File: src/rtl/hazard_pkg.sv
// Shared types for the pipeline hazard unit: MDU sequencer state
// encoding and execute-stage forward-select codes.
package hazard_pkg;

  typedef enum logic [1:0] {
    ST_IDLE = 2'b00,
    ST_BUSY = 2'b01,
    ST_DONE = 2'b10
  } mdu_state_t;

  localparam logic [1:0] FWD_RF  = 2'b00;
  localparam logic [1:0] FWD_WB  = 2'b01;
  localparam logic [1:0] FWD_MEM = 2'b10;

endpackage

File: src/rtl/hazard_ctrl_mdu_seq.sv
// mdu_seq: tracks an in-flight mult/div. Ports: clk, rst_n (sync,
// active-low), start, is_div in; busy, done (registered) out.
module mdu_seq
  import hazard_pkg::*;
#(
  parameter int MULT_CYCLES = 4,
  parameter int DIV_CYCLES  = 32
) (
  input  logic clk,
  input  logic rst_n,
  input  logic start,
  input  logic is_div,
  output logic busy,
  output logic done
);

  localparam int CW = $clog2(DIV_CYCLES);

  // One cycle is spent in DONE, one leaving IDLE: load latency-2.
  localparam logic [CW-1:0] MULT_LOAD = CW'(MULT_CYCLES - 2);
  localparam logic [CW-1:0] DIV_LOAD  = CW'(DIV_CYCLES - 2);

  mdu_state_t    state;
  logic [CW-1:0] cnt;

  always_ff @(posedge clk) begin
    if (!rst_n) begin
      state <= ST_IDLE;
      cnt   <= '0;
      busy  <= 1'b0;
      done  <= 1'b0;
    end else begin
      unique case (state)
        ST_IDLE, ST_DONE: begin
          if (start) begin
            state <= ST_BUSY;
            cnt   <= is_div ? DIV_LOAD : MULT_LOAD;
            busy  <= 1'b1;
            done  <= 1'b0;
          end else begin
            state <= ST_IDLE;
            busy  <= 1'b0;
            done  <= 1'b0;
          end
        end
        ST_BUSY: begin
          // A start here is dropped; decode stalls should prevent it.
          if (cnt == '0) begin
            state <= ST_DONE;
            busy  <= 1'b0;
            done  <= 1'b1;
          end else begin
            cnt <= cnt - CW'(1);
          end
        end
        default: begin
          state <= ST_IDLE;
          cnt   <= '0;
          busy  <= 1'b0;
          done  <= 1'b0;
        end
      endcase
    end
  end

  start_while_busy: assert property (
    @(posedge clk) disable iff (!rst_n)
    !(start && state == ST_BUSY)
  );

endmodule

File: src/rtl/hazard_ctrl.sv
// hazard_ctrl: forwarding selects plus load/branch/MDU stall logic.
// In: D/E sources, per-stage dest + write enables, load/branch/MDU
// flags. Out: StallF/StallD/FlushE, forward selects, MDU busy/done.
module hazard_ctrl
  import hazard_pkg::*;
#(
  parameter int RF_ADDR_WIDTH = 5,
  parameter int MULT_CYCLES   = 4,
  parameter int DIV_CYCLES    = 32
) (
  input  logic                     i_CLK,
  input  logic                     i_RST,
  input  logic [RF_ADDR_WIDTH-1:0] i_RsD,
  input  logic [RF_ADDR_WIDTH-1:0] i_RtD,
  input  logic [RF_ADDR_WIDTH-1:0] i_RsE,
  input  logic [RF_ADDR_WIDTH-1:0] i_RtE,
  input  logic [RF_ADDR_WIDTH-1:0] i_WriteRegE,
  input  logic [RF_ADDR_WIDTH-1:0] i_WriteRegM,
  input  logic [RF_ADDR_WIDTH-1:0] i_WriteRegW,
  input  logic                     i_RegWriteE,
  input  logic                     i_RegWriteM,
  input  logic                     i_RegWriteW,
  input  logic                     i_MemtoRegE,
  input  logic                     i_MemtoRegM,
  input  logic                     i_BranchD,
  input  logic                     i_MDUOpD,
  input  logic                     i_MDUReadD,
  input  logic                     i_MDUStartE,
  input  logic                     i_MDUIsDivE,
  output logic                     o_StallF,
  output logic                     o_StallD,
  output logic                     o_FlushE,
  output logic                     o_ForwardAD,
  output logic                     o_ForwardBD,
  output logic [1:0]               o_ForwardAE,
  output logic [1:0]               o_ForwardBE,
  output logic                     o_MDUBusy,
  output logic                     o_MDUDone
);

  typedef logic [RF_ADDR_WIDTH-1:0] reg_t;

  // $zero is never a real producer.
  function automatic logic hit(input reg_t dst, input reg_t src);
    return (src != '0) && (dst == src);
  endfunction

  function automatic logic [1:0] fwd_sel(input reg_t src);
    logic [1:0] sel;
    if (i_RegWriteM && hit(i_WriteRegM, src))
      sel = FWD_MEM;
    else if (i_RegWriteW && hit(i_WriteRegW, src))
      sel = FWD_WB;
    else
      sel = FWD_RF;
    return sel;
  endfunction

  logic lw_stall;
  logic br_stall;
  logic mdu_stall;
  logic stall;
  logic e_hit;
  logic m_hit;
  logic mdu_busy;
  logic mdu_done;

  always_comb begin
    o_ForwardAE = fwd_sel(i_RsE);
    o_ForwardBE = fwd_sel(i_RtE);
  end

  assign o_ForwardAD = i_RegWriteM && hit(i_WriteRegM, i_RsD);
  assign o_ForwardBD = i_RegWriteM && hit(i_WriteRegM, i_RtD);

  assign e_hit = hit(i_WriteRegE, i_RsD) || hit(i_WriteRegE, i_RtD);
  assign m_hit = hit(i_WriteRegM, i_RsD) || hit(i_WriteRegM, i_RtD);

  assign lw_stall  = i_MemtoRegE && e_hit;
  assign br_stall  = i_BranchD &&
                     ((i_RegWriteE && e_hit) ||
                      (i_MemtoRegM && m_hit));
  assign mdu_stall = (i_MDUReadD || i_MDUOpD) && mdu_busy;

  assign stall    = lw_stall || br_stall || mdu_stall;
  assign o_StallF = stall;
  assign o_StallD = stall;
  assign o_FlushE = stall;

  mdu_seq #(
    .MULT_CYCLES (MULT_CYCLES),
    .DIV_CYCLES  (DIV_CYCLES)
  ) u_mdu_seq (
    .clk    (i_CLK),
    .rst_n  (i_RST),
    .start  (i_MDUStartE),
    .is_div (i_MDUIsDivE),
    .busy   (mdu_busy),
    .done   (mdu_done)
  );

  assign o_MDUBusy = mdu_busy;
  assign o_MDUDone = mdu_done;

endmodule
File: config.mk
export PLATFORM = asap7
export DESIGN_NAME = hazard_ctrl
export DESIGN_NICKNAME = d
export VERILOG_FILES = /design/src/rtl/hazard_pkg.sv /design/src/rtl/hazard_ctrl_mdu_seq.sv /design/src/rtl/hazard_ctrl.sv
export SDC_FILE = /design/constraint.sdc
export NUM_CORES = 1
export LEC_CHECK = 0
export BUFFER_PORTS_ARGS = -buffer_cell BUFx2_ASAP7_75t_R
export CAP_MARGIN = 15
export CORE_ASPECT_RATIO = 1.25
export CORE_UTILIZATION = 35
export CORNER = WC
export CTS_CLUSTER_DIAMETER = 5
export DETAILED_ROUTE_END_ITERATION = 8
export PLACE_DENSITY = 0.7
export SLEW_MARGIN = 20
export SYNTH_ARGS = -nofsm -noshare
export SYNTH_HDL_FRONTEND = slang
export SYNTH_SLANG_ARGS = --single-unit
File: constraint.sdc
# times in ps, capacitances in fF
create_clock -name i_CLK -period 880 [get_ports i_CLK]
set_input_delay 132 -clock i_CLK [delete_from_list [all_inputs] [get_ports i_CLK]]
set_output_delay 132 -clock i_CLK [all_outputs]
set_load 2 [all_outputs]
Word-level counts from Yosys, hierarchy flattened
Index checks and enable logic that the tools add are counted.
{"block": "totals", "register_bits": 9}
{"block": "op_classes", "addsub": 1, "n_eq_ne": 13, "n_mux": 14, "n_reduce_logical": 34}
{"operator": "5-bit equality test", "count": 8}
{"operator": "5-bit nonzero test", "count": 4}
{"operator": "1-bit logical AND", "count": 19}
{"operator": "5-bit two-way mux", "count": 3}
{"operator": "5-bit one-hot mux with 2 select lines", "count": 1}
{"operator": "1-bit logical OR", "count": 6}
{"operator": "2-bit two-way mux", "count": 3}
{"operator": "5-bit logical NOT", "count": 1}
{"operator": "1-bit two-way mux", "count": 5}
{"operator": "5-bit by 1-bit subtractor with 5-bit output (second input constant)", "count": 1}
{"operator": "2-bit != test (second input constant)", "count": 2}
{"operator": "2-bit one-hot mux with 2 select lines", "count": 1}
{"operator": "2-bit AND reduction", "count": 2}
{"operator": "2-bit by 1-bit equality test with 1-bit output (second input constant)", "count": 1}
{"operator": "2-bit equality test (second input constant)", "count": 1}
{"operator": "2-bit logical NOT", "count": 1}
{"operator": "2-bit by 1-bit != test with 1-bit output (second input constant)", "count": 1}
{"operator": "1-bit one-hot mux with 2 select lines", "count": 1}
{"operator": "2-bit OR reduction", "count": 1}

Logic depth before layout (Yosys ltp)
Gate-level depths: netlist of the first run.
{"block": "logic_depth", "depth_word": 8, "ltp_mapped": 6, "depth_no_buf": 4}

By module
From an unflattened synthesis of the first run, not the netlist that was laid out.
{"block": "unflattened", "cells_unflattened": 128, "hier_area_um2": 16.738}
{"mod": "hazard_ctrl", "instances": 1, "cells_per_inst": 76, "area_per_inst_um2": 10.016, "seq_area_each_um2": 0.000}
{"mod": "mdu_seq", "instances": 1, "cells_per_inst": 52, "area_per_inst_um2": 6.721, "seq_area_each_um2": 2.333}

Least setup slack after synthesis of the first run
No wires, ideal clock.
{"block": "synth_timing", "path_type": "input-to-output", "start": "input port i_RsD[1]", "end": "output port o_StallD", "arrival_ps": 375.9, "required_time_ps": 748.0, "slack_ps": 372.1, "cell_stages": 5, "path_buffers": 1, "cell_sequence": "OR5x1 -> AND3x1 -> AO22x1 -> AO221x1 -> BUFx2"}
{"block": "synth_between", "elab_chain_len": 8, "elab_cells_between_ends": 14, "cone_classes": "2 x eq/ne; 12 x reduce/logical"}
{"element": "start, declared", "line": "hazard_ctrl.sv:13", "text": "input logic [RF_ADDR_WIDTH-1:0] i_RsD,"}
{"element": "5-bit equality test / 5-bit nonzero test (equally long branches)", "line": "hazard_ctrl.sv:45", "text": "return (src != '0) && (dst == src);"}
{"element": "1-bit logical AND", "line": "hazard_ctrl.sv:45"}
{"element": "1-bit logical OR, on equally long branches", "line": "hazard_ctrl.sv:76, hazard_ctrl.sv:77"}
{"element": "1-bit logical AND, on equally long branches", "line": "hazard_ctrl.sv:81, hazard_ctrl.sv:82"}
{"element": "1-bit logical OR", "line": "hazard_ctrl.sv:81", "text": "((i_RegWriteE && e_hit) ||"}
{"element": "1-bit logical AND", "line": "hazard_ctrl.sv:80", "text": "assign br_stall = i_BranchD &&"}
{"element": "1-bit logical OR (*) (2 in a row)", "line": "hazard_ctrl.sv:85", "text": "assign stall = lw_stall || br_stall || mdu_stall;"}
{"element": "end, declared", "line": "hazard_ctrl.sv:31", "text": "output logic o_StallD,"}
Every way passes the cells marked *; elsewhere a longest branch is shown, timed or not.

Worst setup path after layout of the first run
{"block": "layout_timing", "start": "input port i_RsD[1]", "end": "output port o_StallF"}
{"block": "layout_between", "elab_chain_len": 8, "elab_cells_between_ends": 14, "cone_classes": "2 x eq/ne; 12 x reduce/logical"}
{"element": "5-bit equality test / 5-bit nonzero test (equally long branches)", "line": "hazard_ctrl.sv:45"}
{"element": "1-bit logical AND", "line": "hazard_ctrl.sv:45"}
{"element": "1-bit logical OR, on equally long branches", "line": "hazard_ctrl.sv:76, hazard_ctrl.sv:77"}
{"element": "1-bit logical AND, on equally long branches", "line": "hazard_ctrl.sv:81, hazard_ctrl.sv:82"}
{"element": "1-bit logical OR", "line": "hazard_ctrl.sv:81"}
{"element": "1-bit logical AND", "line": "hazard_ctrl.sv:80"}
{"element": "1-bit logical OR (*) (2 in a row)", "line": "hazard_ctrl.sv:85"}
{"element": "end, declared", "line": "hazard_ctrl.sv:30", "text": "output logic o_StallF,"}
Marked as above.

==> out/metrics.cfg, run 1 <==
[route]
first_iter_violations=10
drc=0
via_per_inst=5.78
wirelength_um=359
firstDrtPassIters=2
wire_per_inst_um=1.47
vias=1415
ant_nets=0

[logic_synthesis]
yosysSeqAreaShare_pct=13.6
syn_inst=135
ys_top_cells_by_area=XNOR2x2 32%, DFFHQNx1 14%, AND3x1 8.7%, OA21x2 4.7%, AND2x2 3.6%
synth_area_um2=17.2
syn_avg_cell_area_um2=0.127
syn-num-nets=182
async_reset_ff_share_pct=0
yosysUniqueCellTypes=30
yosys.area.top_type=XNOR2x2
yosys_register_bits=8
yosys_warnings=1
synthFlopType=DFFHQNx1
synth_top_area_share_pct=31.7

[clocking]
post-cts-setup-buffers=0
cts_made_buffers=3
root_buffer=BUFx2
clk_path_buf_depth=2
postCtsHoldBufs=0
cts_sinks=8
ctsResizeCount=0
cts_tree=done
clk_pin_slew_worst_paths_ps=22
clkLatencyLatePin_ps=54
htree_levels=1

[power]
switchingPower_w=0.0000119
seqPwrFrac_pct=29.7
ir_drop_mv=0.312
p_leak_nw=247
p_int_w=0.0000252
power_frac_comb_pct=56.0
powerDensity_mw_per_mm2=1650
clock_power_share_pct=14.3
p_sw_share_pct=31.9
power_w=0.0000374

[timing]
tightestPinTransition_ps=170
slew_violations=0
tns_ps=0
fmax_mhz=1870
fin_crit_ps=534
hold_viol=0
slew_headroom_pct=46.7
period_share_pct=60.7
rsz0062_at_grt=no
finalSetupViolCount=0
fin_skew_ps=2.81

[global_routing]
grt_start_max_net_pins=11
grt_overflow=0
grt_pass1_vias=1544
grt.total_usage_pct=5.63
grt_pass1_wl_um=598

[setup_path]
timing.rr.end=u_mdu_seq.cnt[3]
endpoint_kind=primary output
worstSetupStartpoint=i_RsD[1]
crit_arrival_ps=402
required_ps=748
crit_type=primary input to primary output
r2r_setup_slack_ps=555
r2r_cells=4
reg2reg_from=u_mdu_seq.busy
start_kind=primary input
crit_fanout=3

[floorplanning]
initial_core_util_pct=36.6
io_pins=58
num_rows=28
dieHeight_um=9.84
die_x_um=8.27
dieArea_um2=81.3
core_um2=46.9

[final_layout]
diodes=0
area_growth_pct=31.9
final_cells=245
final_nets=238
drive_gt1_share_pct=64.6
fill_cells=229

[run]
maxCapViolations=0

[run_status]
status=finished clean

[worst_hold_path]
min_to=u_mdu_seq.cnt[1]
whs_path_depth=1
hold_start=u_mdu_seq.cnt[1]
min_path_type=register to register

[placed_design]
post-dp-hpwl_um=335
gp_congestion=0.527
port_buffers=57
dp_cells=242

kinds of logic after synthesis:
family	after synthesis	synth area share, %
AND/OR/NAND/NOR	47	27.9
XOR/XNOR	36	33.6
AO/OA/AOI/OAI	26	18.2
buffers and inverters	18	6.70
flip-flops	8	13.6
sequential cells by signal, summed over array words and instances (netlist names):
name,count
u_mdu_seq.done,1
u_mdu_seq.state,1
u_mdu_seq.busy,1
u_mdu_seq.cnt,5
critical path: stages:
cell,delay [ps]
BUFx2,29
OR5x1,79
AND3x1,33
AO22x1,38
AO221x1,52
BUFx2,39
how the worst max path moves through the flow:
stage	to	slack [ps]	cells after the start
after floorplan	o_StallD	372	5
after global placement	o_FlushE	346	6
after detailed placement	o_StallD	344	6
after CTS	o_StallD	343	6
after global routing	o_FlushE	335	6
final	o_StallF	346	6
final cells by class:
cell class              instances  area [um^2]  area share (%)
clock buffers                   3        0.219           0.965
inverters                      12        0.627            2.77
multi-input cells             109         13.7            60.5
flip-flops and latches          8         2.33            10.3
well taps                      56         1.63            7.20
repair buffers                 57         4.16            18.3
cell usage after synthesis (2+ instances only):
cell,count
DFFHQNx1,8
AO221x1,2
OR5x1,4
AND4x1,3
OR3x1,2
AND3x1,17
AOI21x1,3
AO22x1,4
NOR2x1,2
OA222x2,2
XOR2x2,2
XNOR2x2,34
INVx1,11
AND5x2,2
NAND2x1,6
AND2x2,7
OA21x2,8
OA211x2,2
BUFx2,4
AO21x1,2
power by group through the flow:
| stage | Clock (W) | Sequential, W | Combinational (W) |
|---|---|---|---|
| finish | 0.00000535 | 0.0000111 | 0.0000210 |
| global route | 0.00000561 | 0.0000112 | 0.0000220 |
| CTS | 0.00000544 | 0.0000111 | 0.0000211 |
| detailed placement | 0 | 0.0000114 | 0.0000211 |
| global placement | 0 | 0.0000114 | 0.0000210 |
| floorplan | 0 | 0.0000109 | 0.0000161 |
routing by layer:
layer  GRT usage, %  routed length, um
M2             9.40                113
M6                0                  0
M4             3.55                 42
M3             11.6                177
M5             2.94                 26
M7                0                  0
layout by cell type, fill, tap and decap left out, drive strengths merged:
master,instances
AO22,4
NAND2,6
DFFHQN,8
BUF,60
AND2,7
OA21,8
OA222,2
OA211,2
AO21,2
AOI21,3
OR3,2
OAI21,1
OR4,1
INV,12
XOR2,2
AND5,2
AND3,18
XNOR2,34
NOR2,3
AO221,3
AND4,4
AO32,1
OR5,4
stage by stage:
stage	util (%)	hold slack (ps)	instance area [um^2]	setup slack, ps
4_1_cts	48.3	98.2	22.7	343
2_1_floorplan	-	92.5	17.2	372
3_3_place_gp	47.8	97.7	22.5	346
6_report	48.3	98.1	22.7	346
3_5_place_dp	47.8	98.4	22.5	344
5_1_grt	48.3	104	22.7	335
No activity file was read; power rests on OpenSTA's default activity.
==> inputs of run 2 (changes only) <==
- PLACE_DENSITY: 0.7 -> 0.72
- clock period: 880 -> 445 ps (I/O delays scaled with it)
==> run 2 against run 1 <==
Combinational power is 100% higher. Clock skew is 1.1 ps higher. Sequential power is 94% higher. Flip-flop and latch count stayed put. Via count is 0.71% higher. Sequential share of layout area hardly changed. Final area is 0.32% higher. Non-clock buffer count is 1 higher. Global-route usage is 0.36 points higher. Worst hold slack worse by 42 ps. Wire length is 5.8% higher. Largest power group unchanged.
==> out/metrics.cfg, run 2 (same netlist as run 1, synthesis figures left out) <==
[run_status]
status=finished clean

[timing]
hold_viol=0
fin_skew_ps=3.89
rsz0062_at_grt=no
tns_ps=0
fmax_mhz=2460
tightestPinTransition_ps=90.3
period_share_pct=91.2
slew_violations=0
slew_headroom_pct=71.8
fin_crit_ps=406
finalSetupViolCount=0
setup_ws_ps=39.2

[global_routing]
grt.total_usage_pct=5.98
grt_start_max_net_pins=10
grt_pass1_vias=1549
grt_pass1_wl_um=628
grt_overflow=0

[setup_path]
required_ps=378
reg2reg_from=u_mdu_seq.cnt[0]
timing.rr.end=u_mdu_seq.cnt[3]
cpMaxStageDelayCell=OR5x1
crit_fanout=3
worstSetupStartpoint=i_RsD[1]
r2r_cells=4
start_kind=primary input
crit_top_cell=BUFx2
slowest_delay_ps=80
crit_type=primary input to primary output
crit_chain=BUFx2, OR5x1, AND3x1, AO22x1, AO221x1, BUFx2
r2r_setup_slack_ps=124
crit_arrival_ps=339
endpoint_kind=primary output

[power]
p_sw_share_pct=32.6
power_frac_comb_pct=56.4
seqPwrFrac_pct=28.9
p_int_w=0.0000500
powerDensity_mw_per_mm2=3280
ir_drop_mv=0.629
p_leak_nw=248
clock_power_share_pct=14.7
switchingPower_w=0.0000243

[clocking]
ctsResizeCount=0
cts_tree=done
root_buffer=BUFx2
postCtsHoldBufs=0
post-cts-setup-buffers=0
clk_path_buf_depth=2
clk_pin_slew_worst_paths_ps=23
cts_made_buffers=3
cts_sinks=8
clkLatencyLatePin_ps=55
htree_levels=1

[final_layout]
final_cells=246
regArea_um2=2.33
final_nets=239
mostFrequentLayoutCells=61 x BUFx2, 34 x XNOR2x2, 17 x AND3x1
mostFrequentLayoutCell=BUFx2
regMostFlops=u_mdu_seq.cnt
multi_input_area_um2=13.7
drive_gt1_share_pct=64.7
largest_reg_flops=5
diodes=0
area_growth_pct=32.3
fill_cells=242
finish.utilization_pct=48.4

[floorplanning]
io_pins=58
dieArea_um2=81.3
dieHeight_um=9.84
die_x_um=8.27
num_rows=28
core_um2=46.9
initial_core_util_pct=36.6

[route]
drc=0
via_per_inst=5.79
ant_nets=0
wirelength_um=380
first_iter_violations=4
wire_per_inst_um=1.54
firstDrtPassIters=2
vias=1425

[placed_design]
port_buffers=57
post-dp-hpwl_um=345
place_ws_ps=38.0
dp_cells=243
gp_congestion=0.545

[worst_hold_path]
min_to=u_mdu_seq.cnt[1]
whs_path_depth=3
hold_start=i_RST
min_path_type=primary input to register

[run]
maxCapViolations=0

[run 2: layout make-up]
type                    instances  share of cell area, %
clock buffers                   3                  0.962
inverters                      12                   2.76
multi-input cells             109                   60.3
flip-flops and latches          8                   10.3
well taps                      56                   7.18
repair buffers                 58                   18.6
[run 2: worst max-delay path by stage]
stage | to | slack, ps
floorplan | o_StallD | 68
global placement | o_FlushE | 42
detailed placement | o_FlushE | 38
CTS | o_FlushE | 38
global route | o_FlushE | 32
finish | o_FlushE | 39
[run 2: layer usage]
metal	wire length, um	track usage (%)	vias to the layer above
M1	-	-	591
M2	108	9.82	709
M3	187	12.2	92
M4	53	3.91	33
M5	31	3.36	0
M6	0	0	0
M7	0	0	-
[run 2: power by group through the flow]
| stage | combinational, W | clock (W) | sequential (W) |
|---|---|---|---|
| final | 0.0000421 | 0.0000109 | 0.0000215 |
| after global routing | 0.0000439 | 0.0000117 | 0.0000217 |
| after CTS | 0.0000423 | 0.0000111 | 0.0000216 |
| after detailed placement | 0.0000422 | 0 | 0.0000220 |
| after global placement | 0.0000420 | 0 | 0.0000220 |
| after floorplan | 0.0000317 | 0 | 0.0000215 |
[run 2: critical path: cells and delay by family]
| family | cells | cell delay [ps] |
|---|---|---|
| buffers and inverters | 2 | 69 |
| and+or+nand+nor | 2 | 113 |
| AOI/OAI and AO/OA | 2 | 90 |
[run 2: stage by stage]
step                hold WS, ps  total power (W)  area [um^2]
finish                     56.4        0.0000746         22.7
global route               56.8        0.0000774         22.7
CTS                        55.5        0.0000749         22.7
detailed placement         98.2        0.0000642         22.5
global placement           97.8        0.0000641         22.5
floorplan                  92.5        0.0000531         17.2
==> inputs of run 3 (changes only) <==
- SETUP_SLACK_MARGIN: unset -> 50.0
==> run 3 against run 2 <==
Via count grew 4.1%. Non-clock buffer count grew 5. Critical path type unchanged. Clock skew shrank 0.49 ps. Worst setup slack gained 12 ps. Total power grew 4.1%.
==> out/metrics.cfg, run 3 (same netlist as run 1, synthesis figures left out) <==
[run_status]
status=finished clean

[setup_path]
required_ps=378
crit_fanout=3
start_kind=primary input
crit_arrival_ps=328
crit_type=primary input to primary output
endpoint_kind=primary output

[route]
via_per_inst=5.91
wire_per_inst_um=1.55
wirelength_um=390
ant_nets=0
drc=0
first_iter_violations=7
vias=1483
firstDrtPassIters=3

[final_layout]
diodes=0
final_nets=244
mostFrequentLayoutCell=BUFx2
largest_reg_flops=5
area_growth_pct=39.9
fill_cells=241
mostFrequentLayoutCells=53 x BUFx2, 34 x XNOR2x2, 17 x AND3x1
drive_gt1_share_pct=65.6
finish.utilization_pct=51.2
regMostFlops=u_mdu_seq.cnt
final_cells=251

[worst_hold_path]
min_path_type=primary input to register

[timing]
period_share_pct=88.6
rsz0062_at_grt=yes
tightestPinTransition_ps=91.8
slew_headroom_pct=71.3
tns_ps=0
slew_violations=0
hold_viol=0
finalSetupViolCount=0
setup_ws_ps=50.7
fin_crit_ps=394
fin_skew_ps=3.40
fmax_mhz=2540

[power]
p_int_w=0.0000526
seqPwrFrac_pct=27.8
ir_drop_mv=0.644
power_w=0.0000776
p_leak_nw=279
powerDensity_mw_per_mm2=3230
clock_power_share_pct=14.2
switchingPower_w=0.0000247
power_frac_comb_pct=58.0
p_sw_share_pct=31.8

[global_routing]
grt.total_usage_pct=6.03
grt_pass1_vias=1557
grt_overflow=0
grt_start_max_net_pins=10
grt_pass1_wl_um=633

[placed_design]
place_ws_ps=38.0
dp_cells=243
post-dp-hpwl_um=345
port_buffers=57
gp_congestion=0.545

[clocking]
cts_sinks=8
htree_levels=1
cts_made_buffers=3
clkLatencyLatePin_ps=56
clk_path_buf_depth=2
cts_tree=done
clk_pin_slew_worst_paths_ps=23
root_buffer=BUFx2

[floorplanning]
core_um2=46.9
die_x_um=8.27
dieArea_um2=81.3
dieHeight_um=9.84
io_pins=58
num_rows=28
initial_core_util_pct=36.6

[run]
maxCapViolations=0

[run 3: cell count changes in the layout (fill, tap and decap cells not counted), sizes merged]
cell	change
BUF	+5
[run 3: path summary, 6_finish.rpt]
path | slack [ps] | depth (start not counted) | startpoint | endpoint
hold / removal | 55 | 3 | i_RST | u_mdu_seq.cnt[1]
hold reg to reg | 99 | 1 | u_mdu_seq.cnt[1] | u_mdu_seq.cnt[1]
setup reg to reg | 121 | 4 | u_mdu_seq.cnt[0] | u_mdu_seq.cnt[3]
setup / recovery | 51 | 6 | i_RtD[3] | o_FlushE
[run 3: cell type report]
type                    count  area (um^2)  share of cell area, %
multi-input cells         109         13.7                   57.0
repair buffers             63         5.54                   23.0
flip-flops and latches      8         2.33                   9.70
well taps                  56         1.63                   6.79
inverters                  12        0.627                   2.61
clock buffers               3        0.219                  0.909
[run 3: through the flow]
stage	hold WS, ps	area (um^2)
5_1_grt	56.9	24.1
4_1_cts	55.5	23.1
6_report	54.8	24.1
2_1_floorplan	92.5	17.2
3_5_place_dp	98.2	22.5
3_3_place_gp	97.8	22.5
[run 3: critical path, cell delays in order]
cell     delay, ps
BUFx4f          24
OR5x1           74
AND3x1          34
AO22x1          38
AO221x1         53
BUFx3           36
[run 3: power by group through the flow]
stage / clock network [W] / registers [W] / logic [W]
finish: 0.0000110 / 0.0000216 / 0.0000450
global route: 0.0000117 / 0.0000217 / 0.0000469
CTS: 0.0000111 / 0.0000216 / 0.0000434
detailed placement: 0 / 0.0000220 / 0.0000422
global placement: 0 / 0.0000220 / 0.0000420
floorplan: 0 / 0.0000215 / 0.0000317
[run 3: metal layers]
layer  vias to the layer above  wire length (um)  track usage [%]
M1                         601                 -                -
M2                         750               108             9.82
M3                          99               198             12.4
M4                          33                54             3.91
M5                           0                29             3.36
M6                           0                 0                0
M7                           -                 0                0
[run 3: timing repair]
item                       in CTS  in global routing
gates cloned                    0                  0
hold buffers                    0                  0
setup endpoints to repair       3                  4
resized for setup              16                 14
pin swaps                       6                  7
setup buffers                   1                  4
